[src/rtl/max7219_frame_serializer.sv]
// Serializes one display frame to a MAX7219 daisy chain: eight streams of per-device command
// words, each shifted MSB first with LOAD low, then latched with a LOAD-high gap.
module max7219_frame_serializer #(
  parameter int unsigned DISP_ROWS    = 1,
  parameter int unsigned DISP_COLUMNS = 1,
  parameter int unsigned CLK_DIV      = 4
) (
  input  logic                                              i_Clk,
  input  logic                                              i_Rst,
  input  logic [0:7][DISP_ROWS-1:0][DISP_COLUMNS-1:0][15:0] i_MAX7219_DataStream,
  input  logic                                              i_Start,
  output logic                                              o_Busy,
  output logic                                              o_Done,
  output logic                                              o_MAX7219_DIN,
  output logic                                              o_MAX7219_CLK,
  output logic                                              o_MAX7219_LOAD
);

  localparam int unsigned N    = DISP_ROWS * DISP_COLUMNS;
  localparam int unsigned B    = 16 * N;
  localparam int unsigned P    = 2 * CLK_DIV;
  localparam int unsigned PhW  = (P > 1) ? $clog2(P) : 1;
  localparam int unsigned BitW = $clog2(B);

  localparam logic [PhW-1:0]  PhaseLast = PhW'(P - 1);
  localparam logic [PhW-1:0]  PhaseHigh = PhW'(CLK_DIV);
  localparam logic [BitW-1:0] BitLast   = BitW'(B - 1);

  localparam logic [1:0] StIdle  = 2'd0;
  localparam logic [1:0] StShift = 2'd1;
  localparam logic [1:0] StLatch = 2'd2;
  localparam logic [1:0] StDone  = 2'd3;

  logic [1:0]      state_q, state_d;
  logic [PhW-1:0]  phase_q, phase_d;
  logic [BitW-1:0] bit_q, bit_d;
  logic [2:0]      strm_q, strm_d;

  logic [0:7][DISP_ROWS-1:0][DISP_COLUMNS-1:0][15:0] snap_q, snap_d;

  logic busy_q, busy_d;
  logic done_q, done_d;
  logic din_q, din_d;
  logic sclk_q, sclk_d;
  logic load_q, load_d;

  logic [B-1:0]    stream_bits;
  logic [BitW-1:0] bit_sel;

  always_comb begin
    state_d = state_q;
    phase_d = phase_q;
    bit_d   = bit_q;
    strm_d  = strm_q;
    snap_d  = snap_q;
    case (state_q)
      StIdle: begin
        if (i_Start) begin
          state_d = StShift;
          snap_d  = i_MAX7219_DataStream;
          phase_d = '0;
          bit_d   = '0;
          strm_d  = '0;
        end
      end
      StShift: begin
        if (phase_q == PhaseLast) begin
          phase_d = '0;
          if (bit_q == BitLast) begin
            bit_d   = '0;
            state_d = StLatch;
          end else begin
            bit_d = bit_q + BitW'(1);
          end
        end else begin
          phase_d = phase_q + PhW'(1);
        end
      end
      StLatch: begin
        if (phase_q == PhaseLast) begin
          phase_d = '0;
          if (strm_q == 3'd7) begin
            state_d = StDone;
          end else begin
            strm_d  = strm_q + 3'd1;
            state_d = StShift;
          end
        end else begin
          phase_d = phase_q + PhW'(1);
        end
      end
      StDone: begin
        state_d = StIdle;
        strm_d  = '0;
      end
      default: state_d = StIdle;
    endcase
  end

  // Outputs are decoded from next-state values so every pin comes straight from a flop.
  always_comb begin
    stream_bits = snap_d[strm_d];
    // Highest device index occupies the top bits, so counting down from B-1 sends it first.
    bit_sel     = BitLast - bit_d;
    busy_d      = (state_d != StIdle);
    done_d      = (state_d == StDone);
    load_d      = (state_d != StShift);
    sclk_d      = (state_d == StShift) && (phase_d >= PhaseHigh);
    din_d       = (state_d == StShift) ? stream_bits[bit_sel] : 1'b0;
  end

  always_ff @(posedge i_Clk) begin
    if (i_Rst) begin
      state_q <= StIdle;
      phase_q <= '0;
      bit_q   <= '0;
      strm_q  <= '0;
      snap_q  <= '0;
      busy_q  <= 1'b0;
      done_q  <= 1'b0;
      din_q   <= 1'b0;
      sclk_q  <= 1'b0;
      load_q  <= 1'b1;
    end else begin
      state_q <= state_d;
      phase_q <= phase_d;
      bit_q   <= bit_d;
      strm_q  <= strm_d;
      snap_q  <= snap_d;
      busy_q  <= busy_d;
      done_q  <= done_d;
      din_q   <= din_d;
      sclk_q  <= sclk_d;
      load_q  <= load_d;
    end
  end

  assign o_Busy         = busy_q;
  assign o_Done         = done_q;
  assign o_MAX7219_DIN  = din_q;
  assign o_MAX7219_CLK  = sclk_q;
  assign o_MAX7219_LOAD = load_q;

endmodule

[config.mk]
export PLATFORM = ihp-sg13g2
export DESIGN_NAME = max7219_frame_serializer
export DESIGN_NICKNAME = d
export VERILOG_FILES = /design/src/rtl/max7219_frame_serializer.sv
export SDC_FILE = /design/constraint.sdc
export NUM_CORES = 1
export LEC_CHECK = 0
export BUFFER_PORTS_ARGS = -buffer_cell sg13g2_buf_2
export CAP_MARGIN = 20
export CORE_MARGIN = 25
export CORE_UTILIZATION = 40
export DETAILED_ROUTE_END_ITERATION = 8
export PLACE_DENSITY_LB_ADDON = 0.3
export SYNTH_ARGS = -nofsm -noshare
export SYNTH_HDL_FRONTEND = slang
export SYNTH_SLANG_ARGS = --single-unit
export TNS_END_PERCENT = 100
[constraint.sdc]
create_clock -name i_Clk -period 2.05 [get_ports i_Clk]
set_clock_uncertainty 0.05 [all_clocks]
set_input_delay 0.1025 -clock i_Clk [delete_from_list [all_inputs] [get_ports i_Clk]]
set_output_delay 0.1025 -clock i_Clk [all_outputs]
set_load 0.03 [all_outputs]
# --- Yosys cells after proc, flatten, opt, wreduce, memory -nomap -nowiden ---
# Cells that the tools add are included.
totals:
  register_bits: 145
  latch_bits: 0
  ram_bits: 0
  rom_bits: 0
  out_inout_bits: 5
  word_cells: 64
  mem_count: 0
classes:
  n_addsub: 4
  mul: 0
  n_div: 0
  n_lt_le_gt_ge: 3
  eq_ne: 9
  shift: 0
  n_mux: 24
  bitwise_logic: 2
  reduce_logical: 5
ops:
  columns: ["cell", "n"]
  rows:
  - ["$mux W128", 2]
  - ["$bmux W16 S3", 1]
  - ["$mux W16", 2]
  - ["$mux W3", 5]
  - ["$mux W4", 3]
  - ["$mux W2", 5]
  - ["$pmux W3 S3", 1]
  - ["$pmux W2 S4", 1]
  - ["$pmux W4 S2", 1]
  - ["$add A3 B1 Y3 const B", 2]
  - ["$eq A2 B2 Y1 const B", 3]
  - ["$eq A3 B3 Y1 const B", 2]
  - ["$pmux W3 S2", 1]
  - ["$lt A4 B5 Y1 const B", 1]
  - ["$add A4 B1 Y4 const B", 1]
  - ["$bmux W1 S4", 1]
  - ["$eq A2 B1 Y1 const B", 2]
  - ["$eq A4 B4 Y1 const B", 1]
  - ["$ge A4 B4 Y1 const B", 1]
  - ["$not A3 Y4", 1]
  - ["$reduce_or A2 Y1", 2]
  - ["$sub A4 B4 Y4 const A", 1]
  - ["$ge A3 B3 Y1 const B", 1]
  - ["$logic_not A2 Y1", 1]
  - ["5 further kinds", 5]

# --- Longest topological paths before layout ---
# Gate-level depths: netlist (run 1).
logic_depth:
  depth_word: 10
  ltp_mapped: 15
  mapped_depth_nobuf: 9

# --- Worst setup path after synthesis (run 1) ---
# Ideal clock, no wire load.
synth_path:
  path_kind: "register to register"
  start: "register strm_q[0]"
  end: "register din_q (netlist: o_MAX7219_DIN)"
  setup_ns: 0.128
  t_arrival_ns: 1.528
  path_slack_ns: 0.345
  path_stages_with_launch: 13
  path_buffers: 3
  period_less_slack_ns: 1.705
  path_cell_list: "dfrbpq_1 buf_8 nand4_1 a21o_1 buf_8 a22oi_1 buf_8 mux2_1 a22oi_1 mux4_1 a22oi_1 nand4_1 nand3_1"
synth_between:
  elab_chain_len: 10
synth_rtl:
  columns: ["item", "line", "source"]
  rows:
  - ["start: declaration", "37", "logic [2:0] strm_q, strm_d;"]
  - ["start signal: assignment", "128", "strm_q <= strm_d;"]
  - ["$add A3 B1 Y3 or $eq A3 B3 Y1 (tied branches)", "85, 82", null]
  - ["$mux W3", "82", "if (strm_q == 3'd7) begin"]
  - ["$mux W3", "80", "if (phase_q == PhaseLast) begin"]
  - ["$pmux W3 S3", "56", "case (state_q)"]
  - ["$not A3 Y4 (not written as such)", "102", "stream_bits = snap_d[strm_d];"]
  - ["$bmux W16 S3", "102", null]
  - ["$mux W16 (not written as such) (2 in series)", "102", null]
  - ["$bmux W1 S4", "109", "din_d = (state_d == StShift) ? stream_bits[bit_sel] : 1'b0;"]
  - ["$mux W1 (not written as such)", "109", null]
  - ["end signal: assignment", "132", "din_q <= din_d;"]
  - ["end: declaration", "43", "logic din_q, din_d;"]
# Parallel ways exist; a longest one is shown, timed or not. The select of a mux whose other input is x is not followed.
# A chain may end at the register's enable or synchronous reset.

# --- Worst setup path after layout (run 1) ---
layout_path:
  start: "register phase_q[1]"
  end: "register din_q (netlist: o_MAX7219_DIN)"
layout_between:
  elab_chain_len: 9
layout_rtl:
  columns: ["item", "line", "source"]
  rows:
  - ["start: declaration", "35", "logic [PhW-1:0] phase_q, phase_d;"]
  - ["start signal: assignment", "126", "phase_q <= phase_d;"]
  - ["$eq A3 B3 Y1 (*)", "67, 80", null]
  - ["$mux W3", "80", null]
  - ["$pmux W3 S3", "56", null]
  - ["$not A3 Y4 (not written as such)", "102", null]
  - ["$bmux W16 S3", "102", null]
  - ["$mux W16 (not written as such) (2 in series)", "102", null]
  - ["$bmux W1 S4", "109", null]
  - ["$mux W1 (not written as such)", "109", null]
# Every way passes the cells marked *; elsewhere a longest branch is shown, timed or not. The select of a mux whose other input is x is not followed.

==> results of run 1 <==
## through the flow
step / area (sq um) / hold WS (ns) / TNS, ns / total power [mW]
after floorplan: 15670 / 0.1583 / 0 / 4.363
after CTS: 20770 / 0.03121 / 0 / 8.105
after detailed placement: 17080 / 0.2176 / 0 / 4.584
after global placement: 17080 / 0.2131 / 0 / 4.575
after global routing: 20850 / 0.1587 / -0.01668 / 8.343
final: 20850 / 0.2208 / 0 / 8.092
## registers in the layout, indices dropped and copies added (netlist names)
signal          cells
bit_q               4
o_Busy              1
o_Done              1
o_MAX7219_CLK       1
o_MAX7219_DIN       1
o_MAX7219_LOAD      1
phase_q             3
snap_q            128
state_q             2
strm_q              3
## per-layer routing
layer	wire (um)	part of all wire	vias to the layer above
Metal5	62	0.0016	-
Metal4	1609	0.041	8
Metal3	16910	0.44	216
Metal2	20240	0.52	3748
Metal1	-	-	4290
## timing repair
item	4_1_cts	5_1_grt
hold buffers	129	1
endpoints found under the hold margin	130	1
resized for setup	0	5
setup endpoints to repair	0	1
setup buffers	0	5
## Yosys cell counts (9+ instances only)
library cell,count
nand2_1,311
a21oi_1,157
dfrbpq_1,145
buf_1,44
nand3_1,36
nor2_1,30
inv_1,27
o21ai_1,27
buf_2,24
a221oi_1,20
nand4_1,17
mux2_1,16
nand2b_1,16
a22oi_1,13
nor3_1,12
and2_1,11
buf_4,10
buf_8,10
nor4_1,9
## final cells by class
class | count | share of cell area
clock inverter | 15 | 0.003916
multi-input combinational | 710 | 0.3096
tie | 145 | 0.05048
sequential | 145 | 0.3407
inverter | 27 | 0.007050
clock buffer | 49 | 0.07215
timing repair buffer | 399 | 0.2161
## worst paths after layout
| path | startpoint | endpoint | slack (ns) | depth (start not counted) |
|---|---|---|---|---|
| max reg2reg | phase_q[1]$_SDFF_PP0_ | o_MAX7219_DIN$_SDFF_PP0_ | 0.08 | 9 |
| min reg2reg | snap_q[78]$_SDFF_PP0_ | snap_q[78]$_SDFF_PP0_ | 0.25 | 2 |
| max | phase_q[1]$_SDFF_PP0_ | o_MAX7219_DIN$_SDFF_PP0_ | 0.08 | 9 |
| min | i_MAX7219_DataStream[74] | snap_q[74]$_SDFF_PP0_ | 0.22 | 4 |
## critical path, cell delays in order, from the launching register on
cell      delay, ns
dfrbpq_1       0.20
buf_1          0.14
nand3_1        0.14
buf_2          0.15
a221oi_1       0.41
inv_1          0.24
mux4_1         0.22
a22oi_1        0.11
nand4_1        0.11
nand3_1        0.07
## cell families (layout without fill, tap and decap cells)
| kind of cell | count (synthesis) | count (layout) |
|---|---|---|
| AO/OA/AOI/OAI | 223 | 223 |
| XOR/XNOR | 1 | 1 |
| buffers and inverters | 115 | 490 |
| flip-flops | 145 | 145 |
| multiplexers | 24 | 24 |
| other | 1 | 145 |
| AND/OR/NAND/NOR | 462 | 462 |
## power breakdown
part	switching (mW)	total [mW]	internal, mW
Clock	1.04	3.37	2.33
Combinational	0.317	0.651	0.334
Sequential	0.0615	4.07	4.01
## layout by cell type, fill, tap and decap left out, types with 2 or more instances in the layout
cell / count
buf_4: 3
a21oi_2: 2
and2_1: 10
and3_1: 3
a21oi_1: 157
nand2b_1: 16
nand2_1: 311
dlygate4sd3_1: 130
mux4_1: 8
nor2_1: 30
buf_2: 153
nand3_1: 36
or2_1: 5
mux2_1: 16
buf_1: 105
buf_8: 41
nor4_1: 9
a22oi_1: 13
o21ai_1: 27
buf_16: 16
a221oi_1: 20
nor2b_1: 6
tiehi: 145
nand4_1: 17
inv_1: 42
a21o_1: 4
nor3_1: 12
dfrbpq_1: 145
==> metrics.md, run 1 <==
| Metric | Value |
|---|---|
| GRT Resource Usage Total | `0.08797` |
| CTS Root Buffer Type | `buf_8` |
| Leak pwr | `around 1100 nW` |
| CTS tree | `built` |
| CTS Sinks | `roughly 150` |
| Row Count | `50` |
| Inserted Clock Buffers | `49` |
| GRT Metal4 Usage | `0.001419` |
| Hold Path Class | `primary input to flip-flop` |
| NumNets Final | `between 1.5k and 2k` |
| Via count | `a little over 8k` |
| Initial DRC Count | `a little over 500` |
| Unique cell type count in the Yosys netlist | `33` |
| Gpl congestion | `around 0.52` |
| Via density | `roughly 5.5` |
| Port buffer count | `around 140` |
| Largest area contributor in the netlist | `dfrbpq_1` |
| Area growth syn-to-layout | `42.52%` |
| Multi-input logic area | `~6500 sq um` |
| DIE WIDTH | `241.2 um` |
| Routed WL | `38.83 mm` |
| Startpoint types | `flip-flop` |
| Seq/Total Area, Yosys | `0.4856` |
| Worst-Skew Late Latency | `between 0.3 and 0.4 ns` |
| GRT Metal2 Usage | `0.2221` |
| CP max FO | `7` |
| Synth Flop Type | `dfrbpq_1` |
| Fill count | `about 1.9k` |
| Number of remaining DRC errors | `0` |
| Pwr Density | `roughly 390 nW/um^2` |
| Max Cap Violations | `0` |
| Post-Syn Area | `approximately 15000 sq um` |
| XOR/XNOR Fraction of Synth Area | `0.0009923` |
| Fmax | `508.6 MHz` |
| Final core utilization | `0.5788` |
| Placeable Area | `36020 sq um` |
| Failing checks | `fanout limit` |
| Area fraction of the dominant cell type after synthesis | `0.4856` |
| Dpl hpwl | `around 30 mm` |
| Setup Viol. Count Final | `0` |
| Slew of the pin with the lowest slew margin | `between 0.4 and 0.5 ns` |
| Remaining Overflow, GRT | `0` |
| Compound-Gate Fraction of Synth Area | `0.1491` |
| Type of the worst setup path | `flip-flop to flip-flop` |
| Largest net degree at the start of global routing | `17` |
| DP Cell Count | `1291` |
| WP data required | `roughly 2.3 ns` |
| VDD IR max | `around 9.2 mV` |
| Final worst slack | `0.08390 ns` |
| Fin crit period | `~2.0 ns` |
| Post-synthesis mux area share | `0.04069` |
| Antenna Nets Post-Route | `0` |
| Simple-gate share of the synthesized area | `0.2503` |
| Well Taps | `0` |
| Initial core utilization | `0.4061` |
| Number of global-route vias before repair | `just under 9k` |
| Share of layout cells above drive strength 1 | `0.1470` |
| Combinational family with the most area after synthesis | `simple AND/OR/NAND/NOR gates` |
| Post-Synthesis Cells | `approximately 970` |
| Clock tree buffer depth | `3` |
| Tcrit/Tclk final | `0.9591` |
| Slew Limit Fails | `0` |
| Final instance count without filler cells | `1490` |
| GRT Metal3 Usage | `0.1374` |
| Synth Warn # | `1` |
| Drt wl/cell | `26.06 um` |
| Syn Area/Cell | `between 15 and 20 sq um` |
| # IOs | `between 100 and 150` |
| Setup crit end kind | `flip-flop` |
| Seq cells post-synth | `~150` |
| Number of antenna diodes | `0` |
| Slew margin rel. | `0.8134` |
| Die Area | `between 50000 and 60000 sq um` |
| Seq. cell area | `between 7000 and 8000 sq um` |
| Worst EP arrival | `2.16 ns` |
| Max-fanout violation count | `1` |
| Die height | `between 200 and 250 um` |
| Status | `finished with violations` |
| Initial antenna violation count | `0` |
| # H-tree levels | `5` |
| Drt first pass iters | `5` |
| Global-route wire length before repair | `58.69 mm` |
| Dominant cells by area after synthesis | `dfrbpq_1 49%, nand2_1 15%, a21oi_1 9.7%, nand3_1 2.2%, buf_1 2.2%` |
| Pre-CTS setup slack | `just over 0.06 ns` |
| Clock transition at the registers of the reported paths | `0.03 ns` |
| Grt peak-use layer | `Metal2` |
| Hold Vio Cnt, Final | `0` |
Power figures use the tool's default switching activity.
==> run 2: changes to the inputs <==
--- a/config.mk
+++ b/config.mk
@@ -7,6 +7,7 @@
 export LEC_CHECK = 0
 export BUFFER_PORTS_ARGS = -buffer_cell sg13g2_buf_2
 export CAP_MARGIN = 20
+export CORE_ASPECT_RATIO = 0.7
 export CORE_MARGIN = 25
 export CORE_UTILIZATION = 40
 export DETAILED_ROUTE_END_ITERATION = 8
==> metrics.md, run 2 (synthesis results as in run 1) <==
| Metric | Value |
|---|---|
| Status | `finished with violations (unchanged)` |
| RSZ-0062 raised after global routing | `false` |
| Port buffer count | `135 (unchanged)` |
| Worst path top cell family by delay | `simple AND/OR/NAND/NOR gates (was buffers and inverters)` |
| R2r endpoint | `o_MAX7219_DIN$_SDFF_PP0_ (unchanged)` |
| CTS Sinks | `145 (unchanged)` |
| Worst-Skew Late Latency | `0.37 ns (was 0.38 ns)` |
| Drt first pass iters | `5 (unchanged)` |
| GRT Resource Usage Total | `0.08931 (was 0.08797)` |
| Hold Path Class | `primary input to flip-flop (unchanged)` |
| DIE WIDTH | `278.6 um (was 241.2 um)` |
| Tcrit/Tclk final | `0.9453 (was 0.9591)` |
| Most common cell after layout, fill and taps aside | `nand2_1 (unchanged)` |
| Antenna Nets Post-Route | `0 (unchanged)` |
| Largest net degree at the start of global routing | `17 (unchanged)` |
| Placeable Area | `35340 sq um (was 36020 sq um)` |
| Max Cap Violations | `0 (unchanged)` |
| WP depth | `12 (was 9)` |
| Fin crit period | `1.938 ns (was 1.966 ns)` |
| Hold-critical path depth | `3 (was 4)` |
| R2R Path Start | `phase_q[1]$_SDFF_PP0_ (unchanged)` |
| WP data required | `2.25 ns (about the same)` |
| Clock tree buffer depth | `3 (unchanged)` |
| Largest register FFs | `128 (unchanged)` |
| Area growth syn-to-layout | `41.89% (was 42.52%)` |
| Top Registers | `snap_q x128, bit_q x4 (unchanged)` |
| Fill count | `1906 (was 1920)` |
| Setup Viol. Count Final | `0 (unchanged)` |
| Initial antenna violation count | `0 (unchanged)` |
| Max-fanout violation count | `1 (unchanged)` |
| CTS tree | `built (unchanged)` |
| # H-tree levels | `5 (unchanged)` |
| Inserted Clock Buffers | `49 (unchanged)` |
| Hold Vio Cnt, Final | `0 (unchanged)` |
| Type of the worst setup path | `flip-flop to flip-flop (unchanged)` |
| Final core utilization | `0.5874 (was 0.5788)` |
| Number of antenna diodes | `0 (unchanged)` |
| Drt wl/cell | `26.67 um (was 26.06 um)` |
| Post-route cell area | `20750 sq um (was 20850 sq um)` |
| Gpl congestion | `0.5401 (was 0.5233)` |
| Slew margin rel. | `0.8424 (was 0.8134)` |
| Initial core utilization | `0.4140 (was 0.4061)` |
| Setup crit end kind | `flip-flop (unchanged)` |
| Dpl hpwl | `31.19 mm (was 29.87 mm)` |
| CTS Root Buffer Type | `buf_8 (unchanged)` |
| Via density | `5.479 (was 5.545)` |
| Post-DP Area | `16960 sq um (was 17080 sq um)` |
| Leak pwr | `1051 nW (was 1097 nW)` |
| Fmax | `516.1 MHz (was 508.6 MHz)` |
| Cell Chain, Critical Path | `and3_1 -> nand4_1 -> a21oi_1 -> buf_2 -> buf_2 -> buf_1 -> nand2_1 -> nand3_1 -> nand3_1 -> nand4_1 -> nand4_1 -> nand3_1 (was buf_1 -> nand3_1 -> buf_2 -> a221oi_1 -> inv_1 -> mux4_1 -> a22oi_1 -> nand4_1 -> nand3_1)` |
| Share of layout cells above drive strength 1 | `0.1466 (was 0.1470)` |
| Die Area | `58500 sq um (was 58190 sq um)` |
| Slew of the pin with the lowest slew margin | `0.3953 ns (was 0.4680 ns)` |
| Pwr Density | `391.3 nW/um^2 (was 388.1 nW/um^2)` |
| CP max FO | `8 (was 7)` |
| FF-to-FF setup slack | `0.11 ns (was 0.08 ns)` |
| Initial DRC Count | `401 (was 510)` |
| Failing checks | `fanout limit (unchanged)` |
| Slew Limit Fails | `0 (unchanged)` |
| Worst EP arrival | `2.14 ns (was 2.16 ns)` |
| Setup TNS | `0 ns (unchanged)` |
| Global-route wire length before repair | `60.42 mm (was 58.69 mm)` |
| Cells on worst reg2reg path | `12 (was 9)` |
| # IOs | `136 (unchanged)` |
| Startpoint types | `flip-flop (unchanged)` |
| Clock transition at the registers of the reported paths | `0.03 ns (about the same)` |
| Total power | `8.121 mW (was 8.092 mW)` |
| Most frequent cells in the layout | `309 x nand2_1, 157 x a21oi_1, 157 x buf_2, 145 x dfrbpq_1, 145 x tiehi (was 311 x nand2_1, 157 x a21oi_1, 153 x buf_2, 145 x dfrbpq_1, 145 x tiehi)` |
| VDD IR max | `9.520 mV (was 9.220 mV)` |
| Hold worst-path end | `o_Busy$_SDFF_PP0_ (was snap_q[74]$_SDFF_PP0_)` |
| NumNets Final | `1605 (was 1608)` |
| Hold path startpoint | `i_Start (was i_MAX7219_DataStream[74])` |
| Die height | `210.0 um (was 241.2 um)` |
| Row Count | `41 (was 50)` |
| Remaining Overflow, GRT | `0 (unchanged)` |
| Number of remaining DRC errors | `0 (unchanged)` |
| Well Taps | `0 (unchanged)` |
| CP max stage cell | `dfrbpq_1 (was a221oi_1)` |
| Largest register by flop count | `snap_q (unchanged)` |
| Via count | `8147 (was 8262)` |
| Worst Path Buf+Inv | `3 (unchanged)` |
| Number of global-route vias before repair | `8720 (was 8668)` |
| Crit-path max cell delay | `0.25 ns (was 0.41 ns)` |
| Routed WL | `39.66 mm (was 38.83 mm)` |
run 2: cell types whose count changed in the layout (fill, tap and decap cells not counted), moves of 2 or more:
| cell | delta |
|---|---|
| buf_8 | -6 |
| buf_2 | +4 |
| buf_4 | -3 |
| dlygate4sd3_1 | +2 |
| nand2_1 | -2 |
| nand2_2 | +2 |
| nor2_1 | -2 |
| nor2_2 | +2 |
run 2: area by class of cell:
type,instances,area (sq um),share of cell area
sequential,145,7103,0.3423
tie,145,1052,0.05070
clock inverter,15,81.65,0.003934
multi-input combinational,710,6477,0.3121
inverter,27,147.0,0.007081
clock buffer,49,1504,0.07247
timing repair buffer,396,4389,0.2115
run 2: how the worst max path moves through the flow:
stage                                from                       end  slack, ns
finish              phase_q[1]$_SDFF_PP0_  o_MAX7219_DIN$_SDFF_PP0_       0.11
global route        phase_q[1]$_SDFF_PP0_  o_MAX7219_DIN$_SDFF_PP0_      0.005
CTS                 state_q[1]$_SDFF_PP0_     snap_q[48]$_SDFF_PP0_       0.04
detailed placement  phase_q[1]$_SDFF_PP0_  o_MAX7219_DIN$_SDFF_PP0_       0.14
global placement    phase_q[1]$_SDFF_PP0_  o_MAX7219_DIN$_SDFF_PP0_       0.11
floorplan            strm_q[0]$_SDFF_PP0_  o_MAX7219_DIN$_SDFF_PP0_       0.34
run 2: worst reg2reg max path, delay by kind of cell, from the launching register on:
| family | cells | stage delay (ns) |
|---|---|---|
| simple gates | 8 | 0.90 |
| buf+inv | 3 | 0.47 |
| flops | 1 | 0.25 |
| compound gates | 1 | 0.15 |
run 2: report_power, final:
| group | total [mW] | switching [mW] | internal, mW |
|---|---|---|---|
| registers | 4.07 | 0.0679 | 4.01 |
| logic | 0.655 | 0.320 | 0.336 |
| clock network | 3.39 | 1.06 | 2.33 |
run 2: metal layers:
metal / vias up / track usage / routed length, um
Metal5: - / 0 / 0
Metal4: 0 / 0 / 874
Metal3: 163 / 0.1632 / 19650
Metal2: 3703 / 0.1965 / 19130
Metal1: 4281 / - / -
run 2: repair_timing:
action / in CTS / in global routing
setup buffers: 0 / 3
endpoints found under the setup margin: 0 / 5
hold buffers: 132 / 0
endpoints found under the hold margin: 130 / 0
gates resized for setup: 0 / 8
run 2: metrics by stage:
stage,instances,setup slack (ns),hold WS (ns)
4_1_cts,1484,0.03702,0.04299
6_report,1487,0.1122,0.05476
3_5_place_dp,1288,0.1415,0.2172
2_1_floorplan,1115,0.3449,0.1583
3_3_place_gp,1288,0.1106,0.2132
5_1_grt,1487,0.005417,0.05364
